--- src/rtl/wr_coalesce_buf.sv ---
// -----------------------------------------------------------------------------
// wr_coalesce_buf
//
// Write-combining stage that sits directly in front of the block memory's
// write port. Single SIZE-bit element stores arrive over a valid/ready
// handshake. Runs of consecutive addresses are merged into one block write
// of 1..BLOCK_SIZE elements. The block outputs connect straight to the
// memory's i_addr_w / i_data_w / i_wr_size / i_wr_en.
//
// Optional build macro:
//   WRC_TIMEOUT_EN  - when defined, a partial block that sees no accepted
//                     store for TIMEOUT consecutive FILL cycles is flushed
//                     automatically. When undefined, a partial block leaves
//                     FILL only when it is full, when a non-contiguous store
//                     arrives, or on i_flush.
//
// Ports:
//   i_clk      in   1                   clock, rising edge
//   i_rst_n    in   1                   synchronous reset, active low
//   i_valid    in   1                   store request valid
//   o_ready    out  1                   store accepted when i_valid & o_ready
//   i_addr     in   ADDR_SIZE           store element address
//   i_data     in   SIZE                store element data
//   i_flush    in   1                   force out any partial block
//   o_addr_w   out  ADDR_SIZE           block base address
//   o_data_w   out  SIZE*BLOCK_SIZE     packed block; element k sits at
//                                       [(BLOCK_SIZE-k)*SIZE-1 -: SIZE]
//   o_wr_size  out  $clog2(BLOCK_SIZE)  valid elements in block
//   o_wr_en    out  1                   one-cycle block write strobe
//   o_busy     out  1                   buffer holds at least one element
//
// State table:
//   state   | meaning
//   S_IDLE  | buffer empty, any store is accepted and opens a new block
//   S_FILL  | 1..BLOCK_SIZE-1 elements held, waiting for the next one
//   S_FLUSH | block presented to the memory with o_wr_en high for one cycle
// -----------------------------------------------------------------------------
module wr_coalesce_buf #(
    parameter int unsigned SIZE       = 32,
    parameter int unsigned BLOCK_SIZE = 5,
    parameter int unsigned ADDR_SIZE  = 24,
    parameter int unsigned TIMEOUT    = 16
) (
    input  logic                          i_clk,
    input  logic                          i_rst_n,
    input  logic                          i_valid,
    output logic                          o_ready,
    input  logic [ADDR_SIZE-1:0]          i_addr,
    input  logic [SIZE-1:0]               i_data,
    input  logic                          i_flush,
    output logic [ADDR_SIZE-1:0]          o_addr_w,
    output logic [SIZE*BLOCK_SIZE-1:0]    o_data_w,
    output logic [$clog2(BLOCK_SIZE)-1:0] o_wr_size,
    output logic                          o_wr_en,
    output logic                          o_busy
);

    localparam int unsigned CW = $clog2(BLOCK_SIZE);

    // A full block's count (BLOCK_SIZE) must still fit in CW bits.
    if ((BLOCK_SIZE & (BLOCK_SIZE - 1)) == 0) begin : g_bad_block_size
        $error("wr_coalesce_buf: BLOCK_SIZE must not be a power of two");
    end
    if (TIMEOUT < 1) begin : g_bad_timeout
        $error("wr_coalesce_buf: TIMEOUT must be at least 1");
    end

    typedef enum logic [1:0] {
        S_IDLE  = 2'd0,
        S_FILL  = 2'd1,
        S_FLUSH = 2'd2
    } state_t;

    state_t              state_q;
    state_t              state_d;
    logic [CW-1:0]       count_q;
    logic [ADDR_SIZE-1:0] base_q;
    logic [SIZE-1:0]     lane_q [BLOCK_SIZE];

    logic [ADDR_SIZE:0]  next_addr;
    logic                contig;
    logic                last_slot;
    logic                accept;
    logic                timeout_hit;

    // One extra bit catches a run that would wrap past the top of the
    // address space; such a store starts a new block instead.
    assign next_addr = {1'b0, base_q} + {{(ADDR_SIZE + 1 - CW){1'b0}}, count_q};
    assign contig    = !next_addr[ADDR_SIZE] && (next_addr[ADDR_SIZE-1:0] == i_addr);
    assign last_slot = (count_q == CW'(BLOCK_SIZE - 1));

`ifdef WRC_TIMEOUT_EN
    localparam int unsigned TW = (TIMEOUT > 1) ? $clog2(TIMEOUT) : 1;

    // Idle timer: reloaded on every accept (including the one that opens
    // the block), counts down on FILL cycles without an accept. Reaching
    // zero means TIMEOUT-1 idle cycles have already elapsed, so this FILL
    // cycle is the last one before the block is forced out.
    logic [TW-1:0] idle_q;

    always_ff @(posedge i_clk) begin
        if (!i_rst_n) begin
            idle_q <= '0;
        end else if (accept) begin
            idle_q <= TW'(TIMEOUT - 1);
        end else if ((state_q == S_FILL) && (idle_q != '0)) begin
            idle_q <= idle_q - TW'(1);
        end
    end

    assign timeout_hit = (state_q == S_FILL) && (idle_q == '0);
`else
    assign timeout_hit = 1'b0;
`endif

    always_comb begin
        state_d = state_q;
        o_ready = 1'b0;
        accept  = 1'b0;
        case (state_q)
            S_IDLE: begin
                o_ready = 1'b1;
                if (i_valid) begin
                    accept  = 1'b1;
                    state_d = S_FILL;
                end
            end
            S_FILL: begin
                if (i_flush) begin
                    state_d = S_FLUSH;
                end else if (i_valid) begin
                    if (contig) begin
                        o_ready = 1'b1;
                        accept  = 1'b1;
                        if (last_slot) begin
                            state_d = S_FLUSH;
                        end
                    end else begin
                        // The stalled store is taken in the IDLE cycle after
                        // the flush and becomes the next block's base.
                        state_d = S_FLUSH;
                    end
                end else if (timeout_hit) begin
                    state_d = S_FLUSH;
                end
            end
            S_FLUSH: begin
                state_d = S_IDLE;
            end
            default: begin
                state_d = S_IDLE;
            end
        endcase
    end

    // Lanes are always cleared on the way back to IDLE, so an accept only
    // ever writes lane[count] and unfilled lanes read as zero.
    always_ff @(posedge i_clk) begin
        if (!i_rst_n) begin
            state_q <= S_IDLE;
            count_q <= '0;
            base_q  <= '0;
            for (int k = 0; k < BLOCK_SIZE; k++) begin
                lane_q[k] <= '0;
            end
        end else begin
            state_q <= state_d;
            if (state_q == S_FLUSH) begin
                count_q <= '0;
                for (int k = 0; k < BLOCK_SIZE; k++) begin
                    lane_q[k] <= '0;
                end
            end else if (accept) begin
                if (state_q == S_IDLE) begin
                    base_q <= i_addr;
                end
                count_q <= count_q + CW'(1);
                for (int k = 0; k < BLOCK_SIZE; k++) begin
                    if (CW'(k) == count_q) begin
                        lane_q[k] <= i_data;
                    end
                end
            end
        end
    end

    always_comb begin
        o_data_w = '0;
        for (int k = 0; k < BLOCK_SIZE; k++) begin
            o_data_w[(BLOCK_SIZE - k) * SIZE - 1 -: SIZE] = lane_q[k];
        end
    end

    assign o_addr_w  = base_q;
    assign o_wr_size = count_q;
    assign o_wr_en   = (state_q == S_FLUSH);
    assign o_busy    = (state_q != S_IDLE);

endmodule

--- config.mk ---
export PLATFORM = asap7
export DESIGN_NAME = wr_coalesce_buf
export DESIGN_NICKNAME = d
export VERILOG_FILES = /design/src/rtl/wr_coalesce_buf.sv
export SDC_FILE = /design/constraint.sdc
export NUM_CORES = 1
export LEC_CHECK = 0
export BUFFER_PORTS_ARGS = -buffer_cell BUFx3_ASAP7_75t_R
export CORE_MARGIN = 0.75
export CORE_UTILIZATION = 45
export CORNER = BC
export CTS_CLUSTER_SIZE = 14
export DETAILED_ROUTE_END_ITERATION = 10
export PLACE_DENSITY = 0.67
export SKIP_CTS_REPAIR_TIMING = 1
export SYNTH_ARGS = -nofsm -noshare
export SYNTH_HDL_FRONTEND = slang
export SYNTH_SLANG_ARGS = --single-unit
--- constraint.sdc ---
# times in ps, capacitances in fF
create_clock -name i_clk -period 530 [get_ports i_clk]
set_clock_uncertainty 20 [all_clocks]
set_input_delay 106 -clock i_clk [delete_from_list [all_inputs] [get_ports i_clk]]
set_output_delay 106 -clock i_clk [all_outputs]
set_load 5 [all_outputs]
# --- Yosys cells after proc, flatten, opt, wreduce, memory -nomap -nowiden ---
# Memory sizes are Yosys's and may differ from the RTL's.
# Index checks and enable logic that the tools add are counted.
op_classes:
  addsub: 2
  mul: 0
  div_mod_pow: 0
  magnitude_cmp: 0
  n_eq_ne: 11
  n_shift: 0
  n_mux: 51
  n_bitwise: 12
  reduce_logical: 8
op_table:
  columns: ["cell", "n"]
  rows:
  - ["$mux 32", 10]
  - ["$mux 1", 33]
  - ["$add 24x3->25", 1]
  - ["$eq 24x24->1", 1]
  - ["$mux 2", 5]
  - ["$or 1x1->1", 10]
  - ["$eq 2x3->1 const A", 2]
  - ["$reduce_and 3->1", 2]
  - ["$ne 4x4->1 const B", 1]
  - ["$pmux 1 s2", 2]
  - ["$pmux 2 s2", 1]
  - ["$add 3x1->3 const B", 1]
  - ["$eq 1x3->1 const A", 1]
  - ["$eq 3x3->1 const A", 1]
  - ["$eq 3x3->1 const B", 1]
  - ["$logic_not 3->1", 1]
  - ["$ne 3x3->1 const B", 1]
  - ["$eq 2x1->1 const B", 1]
  - ["$eq 2x2->1 const B", 1]
  - ["$logic_not 2->1", 1]
  - ["$ne 2x2->1 const B", 1]
  - ["$not 1->1", 2]
  - ["$reduce_bool 2->1", 1]
  - ["$reduce_or 2->1", 1]
  - ["2 further kinds", 2]
word_totals:
  reg_bits: 29
  latch_bits: 0
  mem_bits_rw: 160
  rom_bits: 0
  in_bits: 60
  output_inout_bits: 190
  word_cells: 88
  n_memories: 1
mem_list:
  columns: ["name", "words", "word_bits", "read_ports", "rd_clocked_by_memory_dff", "write_ports", "line_no", "rtl"]
  rows:
  - ["lane_q", 5, 32, 5, 0, 5, "78", "logic [SIZE-1:0] lane_q [BLOCK_SIZE];"]

# --- Logic depth before layout (Yosys ltp) ---
# Gate-level depths: netlist (run 1).
logic_depth:
  word_depth: 12
  depth_mapped: 14
  depth_no_buf: 11

# --- Worst setup path before layout (run 1) ---
# No wires, ideal clock.
synth_timing:
  kind: "reg2out"
  start: "register count_q[1] (netlist: o_wr_size[1])"
  end: "output o_ready"
  arrival_ps: 352.3
  t_required_ps: 404.0
  setup_slack_ps: 51.7
  stages_incl_launch_ff: 11
  path_cell_list: "DFFHQNx1 -> INVx1 -> FAx1 -> MAJx2 -> OR3x1 -> OR5x1 -> XNOR2x2 -> OR5x1 -> OR4x1 -> NOR2x1 -> AO22x1"
synth_between:
  elab_chain_len: 7
synth_lines:
  columns: ["item", "line_no", "rtl"]
  rows:
  - ["from (decl)", "76", "logic [CW-1:0] count_q;"]
  - ["from (signal assigned)", "177", "count_q <= count_q + CW'(1);"]
  - ["$add 24x3->25 (*)", "88", "assign next_addr = {1'b0, base_q} + {{(ADDR_SIZE + 1 - CW){1'b0}}, count_q};"]
  - ["$eq 24x24->1 / $logic_not 1->1 (equally long branches)", "89", "assign contig = !next_addr[ADDR_SIZE] && (next_addr[ADDR_SIZE-1:0] == i_addr);"]
  - ["$logic_and 1x1->1 (*)", "89", null]
  - ["$mux 1 (*)", "132", "if (contig) begin"]
  - ["$mux 1 (*)", "131", "end else if (i_valid) begin"]
  - ["$mux 1 (*)", "129", "if (i_flush) begin"]
  - ["$pmux 1 s2 (*)", "120", "case (state_q)"]
  - ["to (decl)", "47", "output logic o_ready,"]
# Every way passes the cells marked *; elsewhere a longest branch is shown, timed or not.

# --- Worst setup path after layout (run 1) ---
layout_timing:
  start: "register base_q[1] (netlist: o_addr_w[1])"
  end: "output o_ready"
layout_between:
  elab_chain_len: 7
layout_lines:
  columns: ["item", "line_no", "rtl"]
  rows:
  - ["from (decl)", "77", "logic [ADDR_SIZE-1:0] base_q;"]
  - ["from (signal assigned)", "175", "base_q <= i_addr;"]
  - ["$add 24x3->25 (*)", "88", null]
  - ["$eq 24x24->1 / $logic_not 1->1 (equally long branches)", "89", null]
  - ["$logic_and 1x1->1 (*)", "89", null]
  - ["$mux 1 (*)", "132", null]
  - ["$mux 1 (*)", "131", null]
  - ["$mux 1 (*)", "129", null]
  - ["$pmux 1 s2 (*)", "120", null]
# Marks and branches as above.

==> results of run 1 <==
metal layers:
| layer | GRT usage (%) | wire length, um | up-vias |
|---|---|---|---|
| M2 | 25.1 | 1170 | 5232 |
| M3 | 22.5 | 1480 | 629 |
| M1 | - | - | 3767 |
| M6 | 0 | 0 | 0 |
| M4 | 3.38 | 291 | 175 |
| M7 | 0 | 0 | - |
| M5 | 3.16 | 135 | 0 |
power groups by stage:
| stage | clock network, W | logic [W] | registers [W] |
|---|---|---|---|
| after floorplan | 0 | 0.000249 | 0.000629 |
| after global placement | 0 | 0.000337 | 0.000633 |
| after detailed placement | 0 | 0.000337 | 0.000634 |
| after CTS | 0.000512 | 0.000338 | 0.000616 |
| after global routing | 0.000526 | 0.000353 | 0.000617 |
| final | 0.000509 | 0.000341 | 0.000615 |
critical path: cells and delay by family, from the launching register on:
family,cells,cell delay [ps]
buffers and inverters,2,32
adder cells (fa/ha/maj),2,53
XOR/XNOR,1,20
flip-flops,1,44
AND/OR/NAND/NOR,5,155
AO/OA/AOI/OAI,1,21
cells by family after synthesis:
group,share of synthesized area (%)
AOI/OAI and AO/OA,24.1
buffers and inverters,12.0
and+or+nand+nor,14.6
DFF,44.7
xor gates and xnor gates,4.42
adders and majority gates,0.272
registers in the layout, indices dropped and copies added, names as in the netlist:
| name | flops |
|---|---|
| lane_q | 160 |
| o_addr_w | 24 |
| o_wr_size | 3 |
| state_q | 2 |
final timing paths:
path                            start                 endpoint  slack, ps  cells after the start
max reg2reg  o_addr_w[1]$_SDFFE_PN0P_   lane_q[0][5]$_DFFE_PP_         90                     12
min           lane_q[0][24]$_DFFE_PP_  lane_q[0][24]$_DFFE_PP_         24                      2
max          o_addr_w[1]$_SDFFE_PN0P_                  o_ready         11                     11
min reg2reg   lane_q[0][24]$_DFFE_PP_  lane_q[0][24]$_DFFE_PP_         24                      2
layout make-up:
class                           count  area (um2)  area share (%)
Clock buffer                       22        4.87            3.21
Clock inverter                     10        2.22            1.46
Inverter                          196        8.60            5.66
Multi-Input combinational cell    512        53.6            35.3
Sequential cell                   189        55.2            36.3
Tap cell                          122        3.56            2.34
Timing Repair Buffer              274        24.0            15.8
placed cells by master, fill, tap and decap left out, types with 2 or more instances in the layout:
cell type and count:
CKINVDCx5p33_ASAP7_75t_R 3, XOR2x2_ASAP7_75t_R 8, OA21x2_ASAP7_75t_R 20, AND4x1_ASAP7_75t_R 2, AO221x1_ASAP7_75t_R 2, NOR2x1_ASAP7_75t_R 12, BUFx24_ASAP7_75t_R 3, INVx8_ASAP7_75t_R 2
AND2x2_ASAP7_75t_R 9, AOI21x1_ASAP7_75t_R 4, AND3x1_ASAP7_75t_R 102, NAND2x1_ASAP7_75t_R 10, NOR3x1_ASAP7_75t_R 5, OA31x2_ASAP7_75t_R 2, OA211x2_ASAP7_75t_R 58, XNOR2x2_ASAP7_75t_R 26
AO21x1_ASAP7_75t_R 122, DFFHQNx2_ASAP7_75t_R 3, INVx1_ASAP7_75t_R 194, OAI21x1_ASAP7_75t_R 3, OA22x2_ASAP7_75t_R 2, BUFx3_ASAP7_75t_R 274, DFFHQNx1_ASAP7_75t_R 186, OR4x1_ASAP7_75t_R 13
INVx2_ASAP7_75t_R 2, OR5x1_ASAP7_75t_R 10, AO32x1_ASAP7_75t_R 65, OR2x2_ASAP7_75t_R 7, OR3x1_ASAP7_75t_R 17, BUFx10_ASAP7_75t_R 16, NAND3x1_ASAP7_75t_R 2
through the flow:
step                      cell area [um2]  utilization, %  instances  power (W)  hold slack [ps]
after floorplan                       123               -        974   0.000879             39.4
after global placement                144            52.8       1281   0.000970             23.4
after detailed placement              144            52.8       1281   0.000971             23.7
after CTS                             151            55.4       1313    0.00147             24.1
after global routing                  152            55.8       1325    0.00150             25.2
final                                 152            55.8       1325    0.00146             23.7
==> results.txt, run 1 <==
----------------------------------------------------
[Run status]
  Outcome ... finished, final reports clean

[Power]
  Reported leakage power ... 101 nW
  Relative contribution of combinational cells to total power ... 23.3%
  Switching power ... 0.000440 W
  Switching power share of the total ... 30.0%
  Power per cell area ... 9640 nW/um2
  IR Drop Worst-Case VDD ... 3.52 mV
  Fraction of power consumed by sequential logic ... 42.0%
  Power Internal ... 0.00102 W
  Fraction of power consumed by the clock network ... 34.7%

[Placement]
  RePlAce Congestion ... 0.543
  IO buf count ... 249
  Worst setup slack before clock tree synthesis ... 60.6 ps
  Sum of net half-perimeters after detailed placement ... 2.26 mm

[Routing]
  Number of detailed-route iterations in the first pass ... 4
  Post-detailed-route wirelength per cell ... 2.32 um
  Number of vias in the routed layout ... 9803
  Ratio of routed vias to standard cells ... 7.40
  Post-detailed-route count of antenna-violating nets ... 0
  DRT Wirelength ... 3.08 mm
  DR DRC count ... 0
  Number of design-rule violations left by the first detailed-router iteration ... 290

[Floorplanning]
  Total Die Area ... 326 um2
  Core area ... 272 um2
  Starting Density ... 45.3%
  Count of boundary I/O pins ... 250
  Die outline width ... 18.1 um
  Cell Rows ... 61
  Die Height ... 18.1 um

[Synth]
  Top cell types by occurrence after synthesis ... INVx1_ASAP7_75t_R, DFFHQNx1_ASAP7_75t_R, AO21x1_ASAP7_75t_R
  Synth Cell Area ... 123 um2
  Leading cell types by total area after synthesis ... DFFHQNx1_ASAP7_75t_R, AO21x1_ASAP7_75t_R, AND3x1_ASAP7_75t_R
  Number of nets produced by synthesis ... 1035
  Average cell area after synthesis ... 0.127 um2
  Seq/Total Area, Yosys ... 44.7%
  Cell type contributing the most total cell area after synthesis ... DFFHQNx1_ASAP7_75t_R
  Synth cell types ... 37
  Yosys reg bits ... 189
  Synth async-reset ratio ... 0%
  Synthesis Warnings ... 1
  Most instantiated library cell after synthesis ... INVx1_ASAP7_75t_R
  Portion of synthesized cell area occupied by the leading cell type ... 44.7%
  Main synth FF type ... DFFHQNx1_ASAP7_75t_R
  Cell count after synthesis ... 974

[Setup path]
  Type of the worst setup path ... flip-flop to output port
  CP most frequent cell ... OR5x1_ASAP7_75t_R
  CP Data Arrival Time ... 393 ps
  Critical Path Start Type ... flip-flop
  Ordered list of cells on the worst path ... INVx2 -> FAx1 -> MAJx2 -> OR3x2 -> OR5x1 -> XNOR2x2 -> OR5x1 -> OR4x1 -> NOR2x1 -> AO22x1 -> BUFx3
  Critical path peak fanout ... 7
  Nature of the critical path endpoint ... output port
  Cell with the largest stage delay on the worst path ... DFFHQNx1_ASAP7_75t_R
  Data required time at the worst endpoint ... 404 ps
  Delay of the slowest critical-path stage ... 44 ps

[Global route]
  Pin count of the biggest net entering global routing ... 87
  Number of global-route vias before repair ... 8564
  Wire length of the first global-routing pass ... 4.56 mm
  Total global routing track utilization ... 11.1%
  Overflow left after global routing ... 0

[STA]
  Unrepaired setup endpoints after global routing ... no
  Post-route minimum period ... 519 ps
  FMAX ... 1.93 GHz
  Final-report setup violation count ... 0
  Worst max-slew margin expressed relative to the limit ... 22.6%
  Final total negative setup slack ... 0 ps
  Final worst-path setup slack ... 10.7 ps
  Number of hold violations in the final report ... 0
  Final Cycle Share ... 98.0%
  Pins over their slew limit ... 0
  Transition at the pin with the smallest max-transition slack ... 248 ps

[Finish]
  Inserted Diodes ... 0
  Count of filler cells inserted in the layout ... 1463
  Area growth from synthesis to final layout ... 23.1%
  Share of final-layout standard cells stronger than drive strength 1 ... 37.3%
  Final-stage net count ... 1251

[Clock tree]
  Maximum count of clock buffers along a single path ... 2
  Total CTS buffers ... 17
  H-tree level count ... 4
  Root buffer cell ... BUFx4_ASAP7_75t_R
  Register clock-pin slew on the reported worst setup and hold paths ... 16 ps
  Clock latency at the later pin of the worst-skew pair ... 65 ps
  # clock sinks ... 189
  TritonCTS clock tree ... built

[Worst hold path]
  HP Class ... flip-flop to flip-flop

[Run]
  Max capacitance violation total ... 0

----------------------------------------------------
No activity file was read; power rests on OpenSTA's default activity.
==> run 2: changes to the inputs <==
BUFFER_PORTS_ARGS = -buffer_cell BUFx2_ASAP7_75t_R   (was -buffer_cell BUFx3_ASAP7_75t_R)
==> run 2 against run 1 <==
- global-route usage is 0.22 points higher
- non-clock buffer count shrank 1
- register-to-register slack improved by 2 ps
- hold slack worse by 0.24 ps
- largest cell class unchanged
- largest power group unchanged
- highest routed layer unchanged
==> results.txt, run 2 (synthesis gave the netlist of run 1 again) <==
----------------------------------------------------
[Finish]
  Inserted Diodes ... 0 (unchanged)
  Share of final-layout standard cells stronger than drive strength 1 ... 37.4% (about the same)
  Area growth from synthesis to final layout ... 20.7%
  Largest register FFs ... 160 (unchanged)
  Final std cells w/o fill ... 1324 (-0.075%)
  Commonest non-fill, non-tap cell in the layout ... BUFx2_ASAP7_75t_R
  Largest register by flop count ... lane_q
  Commonest cells after routing, fill and taps aside ... BUFx2_ASAP7_75t_R, INVx1_ASAP7_75t_R, DFFHQNx1_ASAP7_75t_R
  Final-stage net count ... 1250 (-0.080%)
  Final design utilization ... 54.7% (-1.1 points)
  Final standard cell area without fillers ... 149 um2 (-1.9%)

[STA]
  FMAX ... 1.93 GHz (+0.31%)
  Final worst-path setup slack ... 12.3 ps (+1.61 ps)
  Final-report setup violation count ... 0 (unchanged)
  Transition at the pin with the smallest max-transition slack ... 185 ps (-62.1 ps)
  Final Cycle Share ... 97.7% (-0.30 points)
  Number of hold violations in the final report ... 0 (unchanged)
  Worst max-slew margin expressed relative to the limit ... 42.1% (+19 points)
  Pins over their slew limit ... 0 (unchanged)
  Post-route minimum period ... 518 ps (-1.61 ps)

[Floorplanning]
  Count of boundary I/O pins ... 250 (unchanged)
  Die outline width ... 18.1 um (unchanged)
  Core area ... 272 um2 (unchanged)
  Die Height ... 18.1 um (unchanged)
  Starting Density ... 45.3% (unchanged)
  Total Die Area ... 326 um2 (unchanged)
  Cell Rows ... 61 (unchanged)

[Setup path]
  Nature of the critical path endpoint ... output port
  R2r worst-path depth ... 12 (unchanged)
  Data required time at the worst endpoint ... 404 ps (about the same)
  Critical path peak fanout ... 6 (-1)
  Reg-to-reg critical path endpoint ... lane_q[0][92]$_DFFE_PP_
  CP Data Arrival Time ... 392 ps (-2 ps)
  Setup crit start ... o_addr_w[0]$_SDFFE_PN0P_
  RR Startpoint ... o_addr_w[0]$_SDFFE_PN0P_
  Critical Path Start Type ... flip-flop
  Type of the worst setup path ... flip-flop to output port
  Reg2reg setup slack ... 92 ps (+2 ps)

[Placement]
  IO buf count ... 249 (unchanged)
  Worst setup slack before clock tree synthesis ... 57.6 ps (-2.97 ps)
  Sum of net half-perimeters after detailed placement ... 2.25 mm (-0.54%)
  Post-detailed-placement cell area ... 140 um2 (-2.5%)
  RePlAce Congestion ... 0.552 (+1.7%)
  Cell total after placement ... 1281 (unchanged)

[Global route]
  Overflow left after global routing ... 0 (unchanged)
  Number of global-route vias before repair ... 8843 (+3.3%)
  Wire length of the first global-routing pass ... 4.64 mm (+1.9%)
  Pin count of the biggest net entering global routing ... 124 (+43%)
  Total global routing track utilization ... 11.3% (+0.22 points)

[Clock tree]
  Register clock-pin slew on the reported worst setup and hold paths ... 16 ps (about the same)
  Maximum count of clock buffers along a single path ... 2 (unchanged)
  Root buffer cell ... BUFx4_ASAP7_75t_R
  Total CTS buffers ... 17 (unchanged)
  TritonCTS clock tree ... built
  Clock latency at the later pin of the worst-skew pair ... 65 ps (about the same)
  # clock sinks ... 189 (unchanged)
  H-tree level count ... 4 (unchanged)

[Routing]
  DR DRC count ... 0 (unchanged)
  Ratio of routed vias to standard cells ... 7.54 (+2.0%)
  Number of design-rule violations left by the first detailed-router iteration ... 372 (+28%)
  Post-detailed-route wirelength per cell ... 2.37 um (+1.9%)
  Post-detailed-route count of antenna-violating nets ... 0 (unchanged)
  DRT Wirelength ... 3.13 mm (+1.8%)
  Number of detailed-route iterations in the first pass ... 4 (unchanged)
  Number of vias in the routed layout ... 9989 (+1.9%)

[Power]
  Power per cell area ... 10000 nW/um2 (+3.8%)
  Power after layout ... 0.00149 W (+1.8%)
  Reported leakage power ... 95.4 nW (-5.7%)
  IR Drop Worst-Case VDD ... 4.97 mV (+41%)

[Worst hold path]
  Depth of the worst hold-timing path ... 2 (unchanged)
  HP Class ... flip-flop to flip-flop
  Hold_sp ... lane_q[0][4]$_DFFE_PP_
  WHS Endpoint ... lane_q[0][4]$_DFFE_PP_

[Run status]
  Outcome ... finished, final reports clean

[Run]
  Max capacitance violation total ... 0 (unchanged)

----------------------------------------------------
[run 2: metal layers]
layer | GRT usage, % | routed length, um | up-vias | part of all wire, %
M2 | 25.6 | 1150 | 5320 | 37
M6 | 0 | 0 | 0 | 0
M1 | - | - | 3765 | -
M5 | 3.22 | 133 | 0 | 4.2
M3 | 23.0 | 1530 | 737 | 49
M4 | 3.50 | 323 | 167 | 10
M7 | 0 | 0 | - | 0
[run 2: worst max-delay path by stage]
stage	slack, ps	cells after the start	endpoint
3_3_place_gp	58	10	o_ready
6_report	12	11	o_ready
2_1_floorplan	52	10	o_ready
4_1_cts	-13	11	o_ready
5_1_grt	-0.3	11	o_ready
3_5_place_dp	58	11	o_ready
[run 2: report_power, final]
group	switching, W	total (W)	leakage (nW)	internal (W)
Sequential	0.0000197	0.000616	31.0	0.000596
Combinational	0.000189	0.000321	58.0	0.000131
Clock	0.000234	0.000555	6.44	0.000321
[run 2: area by class of cell]
class	count	area, um2
Clock buffer	22	5.55
Clock inverter	10	2.17
Tap cell	122	3.56
Multi-Input combinational cell	512	53.6
Inverter	196	8.60
Fill cell	1480	123
Sequential cell	189	55.2
Timing Repair Buffer	273	20.4
[run 2: metrics by stage]
stage / TNS (ps) / hold slack [ps]
after global routing: -0.262 / 25.2
final: 0 / 23.5
after detailed placement: 0 / 23.3
after global placement: 0 / 23.0
after floorplan: 0 / 39.4
after CTS: -12.7 / 23.8
[run 2: worst max-delay path: stages (launching register included)]
cell and delay [ps]:
DFFHQNx1_ASAP7_75t_R 45, NOR2x1_ASAP7_75t_R 14, FAx1_ASAP7_75t_R 21, MAJx2_ASAP7_75t_R 32
OR3x2_ASAP7_75t_R 33, OR5x1_ASAP7_75t_R 36, XNOR2x2_ASAP7_75t_R 20, OR5x1_ASAP7_75t_R 33
OR4x1_ASAP7_75t_R 34, NOR2x1_ASAP7_75t_R 16, AO22x1_ASAP7_75t_R 21, BUFx2_ASAP7_75t_R 20
==> run 3: changes to the inputs <==
ABC_AREA = 1   (was not set)
CORE_UTILIZATION = 50   (was 45)
PLACE_DENSITY = 0.72   (was 0.67)
==> run 3 against run 2 <==
- synthesized cell count rose by 32%
- sequential share of layout area down 5.8 points
- critical endpoint unchanged
- critical path type unchanged
- via count grew 1.7%
- routed wire length up 2.3%
- largest cell class is now multi-input gates
==> results.txt, run 3 <==
----------------------------------------------------
[Synth]
  Cell type contributing the most total cell area after synthesis ... DFFHQNx1_ASAP7_75t_R
  Simple-gate portion of the synthesized area ... 42.6% (+28 points)
  Adder-Cell Fraction of Synth Area ... 0.135% (-0.14 points)
  Main synth FF type ... DFFHQNx1_ASAP7_75t_R
  Top cell types by occurrence after synthesis ... NAND2x1_ASAP7_75t_R, INVx1_ASAP7_75t_R, DFFHQNx1_ASAP7_75t_R
  Share of the synthesized area in compound gates (AO/OA/AOI/OAI) ... 6.58% (-18 points)
  Synth Cell Area ... 151 um2 (+23%)
  Combinational family with the most area after synthesis ... simple AND/OR/NAND/NOR gates
  Seq/Total Area, Yosys ... 36.4% (-8.2 points)
  Number of nets produced by synthesis ... 1346 (+30%)
  Cell count after synthesis ... 1285 (+32%)
  Average cell area after synthesis ... 0.118 um2 (-7.1%)
  Leading cell types by total area after synthesis ... DFFHQNx1_ASAP7_75t_R, NAND2x1_ASAP7_75t_R, INVx1_ASAP7_75t_R
  Synth async-reset ratio ... 0% (unchanged)
  Portion of synthesized cell area occupied by the leading cell type ... 36.4% (-8.2 points)
  Most instantiated library cell after synthesis ... NAND2x1_ASAP7_75t_R
  Synthesized-area fraction occupied by xor and xnor cells ... 3.60% (-0.81 points)
  Yosys reg bits ... 189 (unchanged)
  Synth cell types ... 32 (-14%)
  Synthesis Warnings ... 1 (unchanged)

[STA]
  Transition at the pin with the smallest max-transition slack ... 199 ps (+13.5 ps)
  Pins over their slew limit ... 0 (unchanged)
  Final-report setup violation count ... 0 (unchanged)
  Worst max-slew margin expressed relative to the limit ... 37.8% (-4.2 points)
  Final worst-path setup slack ... 22.9 ps (+10.7 ps)
  FMAX ... 1.97 GHz (+2.1%)
  Final Cycle Share ... 95.7% (-2.0 points)
  Post-route minimum period ... 507 ps (-10.7 ps)
  Number of hold violations in the final report ... 0 (unchanged)
  Unrepaired setup endpoints after global routing ... no
  Final total negative setup slack ... 0 ps (unchanged)

[Routing]
  Number of vias in the routed layout ... 10200 (+1.7%)
  DRT Wirelength ... 3.21 mm (+2.3%)
  Post-detailed-route count of antenna-violating nets ... 0 (unchanged)
  Number of design-rule violations left by the first detailed-router iteration ... 97 (-74%)
  Ratio of routed vias to standard cells ... 6.08 (-19%)
  Post-detailed-route wirelength per cell ... 1.92 um (-19%)
  DR DRC count ... 0 (unchanged)
  Number of detailed-route iterations in the first pass ... 4 (unchanged)

[Power]
  Power per cell area ... 7910 nW/um2 (-21%)
  IR Drop Worst-Case VDD ... 2.81 mV (-43%)
  Reported leakage power ... 111 nW (+16%)

[Floorplanning]
  Die outline width ... 18.9 um (+4.6%)
  Die Height ... 18.9 um (+4.6%)
  Core area ... 300 um2 (+10%)
  Starting Density ... 50.4% (+5.0 points)
  Count of boundary I/O pins ... 250 (unchanged)
  Total Die Area ... 357 um2 (+9.5%)
  Cell Rows ... 64 (+4.9%)

[Finish]
  Final-stage net count ... 1589 (+27%)
  Commonest non-fill, non-tap cell in the layout ... NAND2x1_ASAP7_75t_R
  Commonest cells after routing, fill and taps aside ... NAND2x1_ASAP7_75t_R, INVx1_ASAP7_75t_R, BUFx2_ASAP7_75t_R
  Share of final-layout standard cells stronger than drive strength 1 ... 27.8% (-9.6 points)
  Largest register FFs ... 160 (unchanged)
  Largest register by flop count ... lane_q
  Area growth from synthesis to final layout ... 16.8%
  Inserted Diodes ... 0 (unchanged)

[Placement]
  Worst setup slack before clock tree synthesis ... 53.4 ps (-4.19 ps)
  Sum of net half-perimeters after detailed placement ... 2.40 mm (+6.6%)
  IO buf count ... 249 (unchanged)
  RePlAce Congestion ... 0.557 (+0.91%)

[Global route]
  Number of global-route vias before repair ... 9784 (+11%)
  Overflow left after global routing ... 0 (unchanged)
  Total global routing track utilization ... 11.0% (-0.26 points)
  Wire length of the first global-routing pass ... 5.01 mm (+7.9%)
  Pin count of the biggest net entering global routing ... 33 (-73%)

[Clock tree]
  # clock sinks ... 189 (unchanged)
  Total CTS buffers ... 17 (unchanged)
  Root buffer cell ... BUFx4_ASAP7_75t_R
  Register clock-pin slew on the reported worst setup and hold paths ... 15 ps (about the same)
  H-tree level count ... 4 (unchanged)
  Maximum count of clock buffers along a single path ... 2 (unchanged)
  TritonCTS clock tree ... built
  Clock latency at the later pin of the worst-skew pair ... 65 ps (about the same)

[Setup path]
  Setup crit start ... o_addr_w[1]$_SDFFE_PN0P_
  Data required time at the worst endpoint ... 404 ps (about the same)
  Ordered list of cells on the worst path ... INVx1 -> FAx1 -> OAI21x1 -> NAND2x1 -> NOR2x1 -> NAND2x1 -> XOR2x2 -> AOI21x1 -> NAND2x1 -> NOR2x1 -> NAND2x1 -> NOR2x1 -> AO21x1 -> BUFx2
  Type of the worst setup path ... flip-flop to output port
  Critical path peak fanout ... 5 (-1)
  Reg2reg setup slack ... 58 ps (-34 ps)
  CP most frequent cell ... NAND2x1_ASAP7_75t_R
  CP Data Arrival Time ... 381 ps (-11 ps)
  Critical Path Start Type ... flip-flop
  Cell with the largest stage delay on the worst path ... DFFHQNx1_ASAP7_75t_R
  Nature of the critical path endpoint ... output port
  Delay of the slowest critical-path stage ... 53 ps (+8 ps)
  RR Startpoint ... o_addr_w[1]$_SDFFE_PN0P_

[Run]
  Max capacitance violation total ... 0 (unchanged)

[Worst hold path]
  Hold_sp ... lane_q[0][69]$_DFFE_PP_
  HP Class ... flip-flop to flip-flop

[Run status]
  Outcome ... finished, final reports clean

----------------------------------------------------
==> run 3: final timing paths <==
path / endpoint / cells after the start
worst min register to register: lane_q[0][69]$_DFFE_PP_ / 3
worst max-delay path: o_ready / 14
worst max register to register: lane_q[0][159]$_DFFE_PP_ / 17
worst min-delay path: lane_q[0][69]$_DFFE_PP_ / 3
==> run 3: cell families (layout without fill, tap and decap cells) <==
logic type / Yosys count / after routing
simple gates: 661 / 661
buf+inv: 308 / 564
flops: 189 / 189
compound gates: 92 / 92
xor+xnor: 34 / 34
fa+ha+maj: 1 / 1
==> run 3: layout make-up <==
class / count / area, um2
Multi-Input combinational cell: 788 / 80.1
Fill cell: 1678 / 124
Timing Repair Buffer: 273 / 20.7
Clock buffer: 21 / 3.75
Inverter: 259 / 11.3
Clock inverter: 11 / 2.01
Sequential cell: 189 / 55.1
Tap cell: 128 / 3.73
==> run 3: per-stage QoR <==
stage	total power, W	hold WS [ps]	std cells	utilization [%]	area, um2
global route	0.00144	28.6	1669	58.8	177
finish	0.00140	27.2	1669	58.8	177
global placement	0.000980	26.7	1637	56.9	171
CTS	0.00141	27.4	1669	58.8	177
floorplan	0.000908	36.8	1285	-	151
detailed placement	0.000982	26.4	1637	56.9	171
==> run 3: critical path, delay by kind of cell, from the launching register on <==
family / cells / cell delay, ps
simple gates: 7 / 113
xor+xnor: 1 / 31
flops: 1 / 53
buf+inv: 2 / 40
compound gates: 3 / 47
fa+ha+maj: 1 / 29
==> run 3: report_power, final <==
| part | leakage (nW) | internal (W) | switching [W] |
|---|---|---|---|
| registers | 30.9 | 0.000590 | 0.0000195 |
| logic | 75.2 | 0.000123 | 0.000230 |
| clock network | 4.46 | 0.000210 | 0.000226 |
| total | 111 | 0.000923 | 0.000475 |
==> run 3: layer usage <==
| metal | GRT usage [%] | routed length, um | up-vias |
|---|---|---|---|
| M5 | 2.72 | 104 | 0 |
| M4 | 3.62 | 246 | 150 |
| M7 | 0 | 0 | - |
| M1 | - | - | 4187 |
| M3 | 22.8 | 1580 | 459 |
| M2 | 24.5 | 1270 | 5359 |
| M6 | 0 | 0 | 0 |
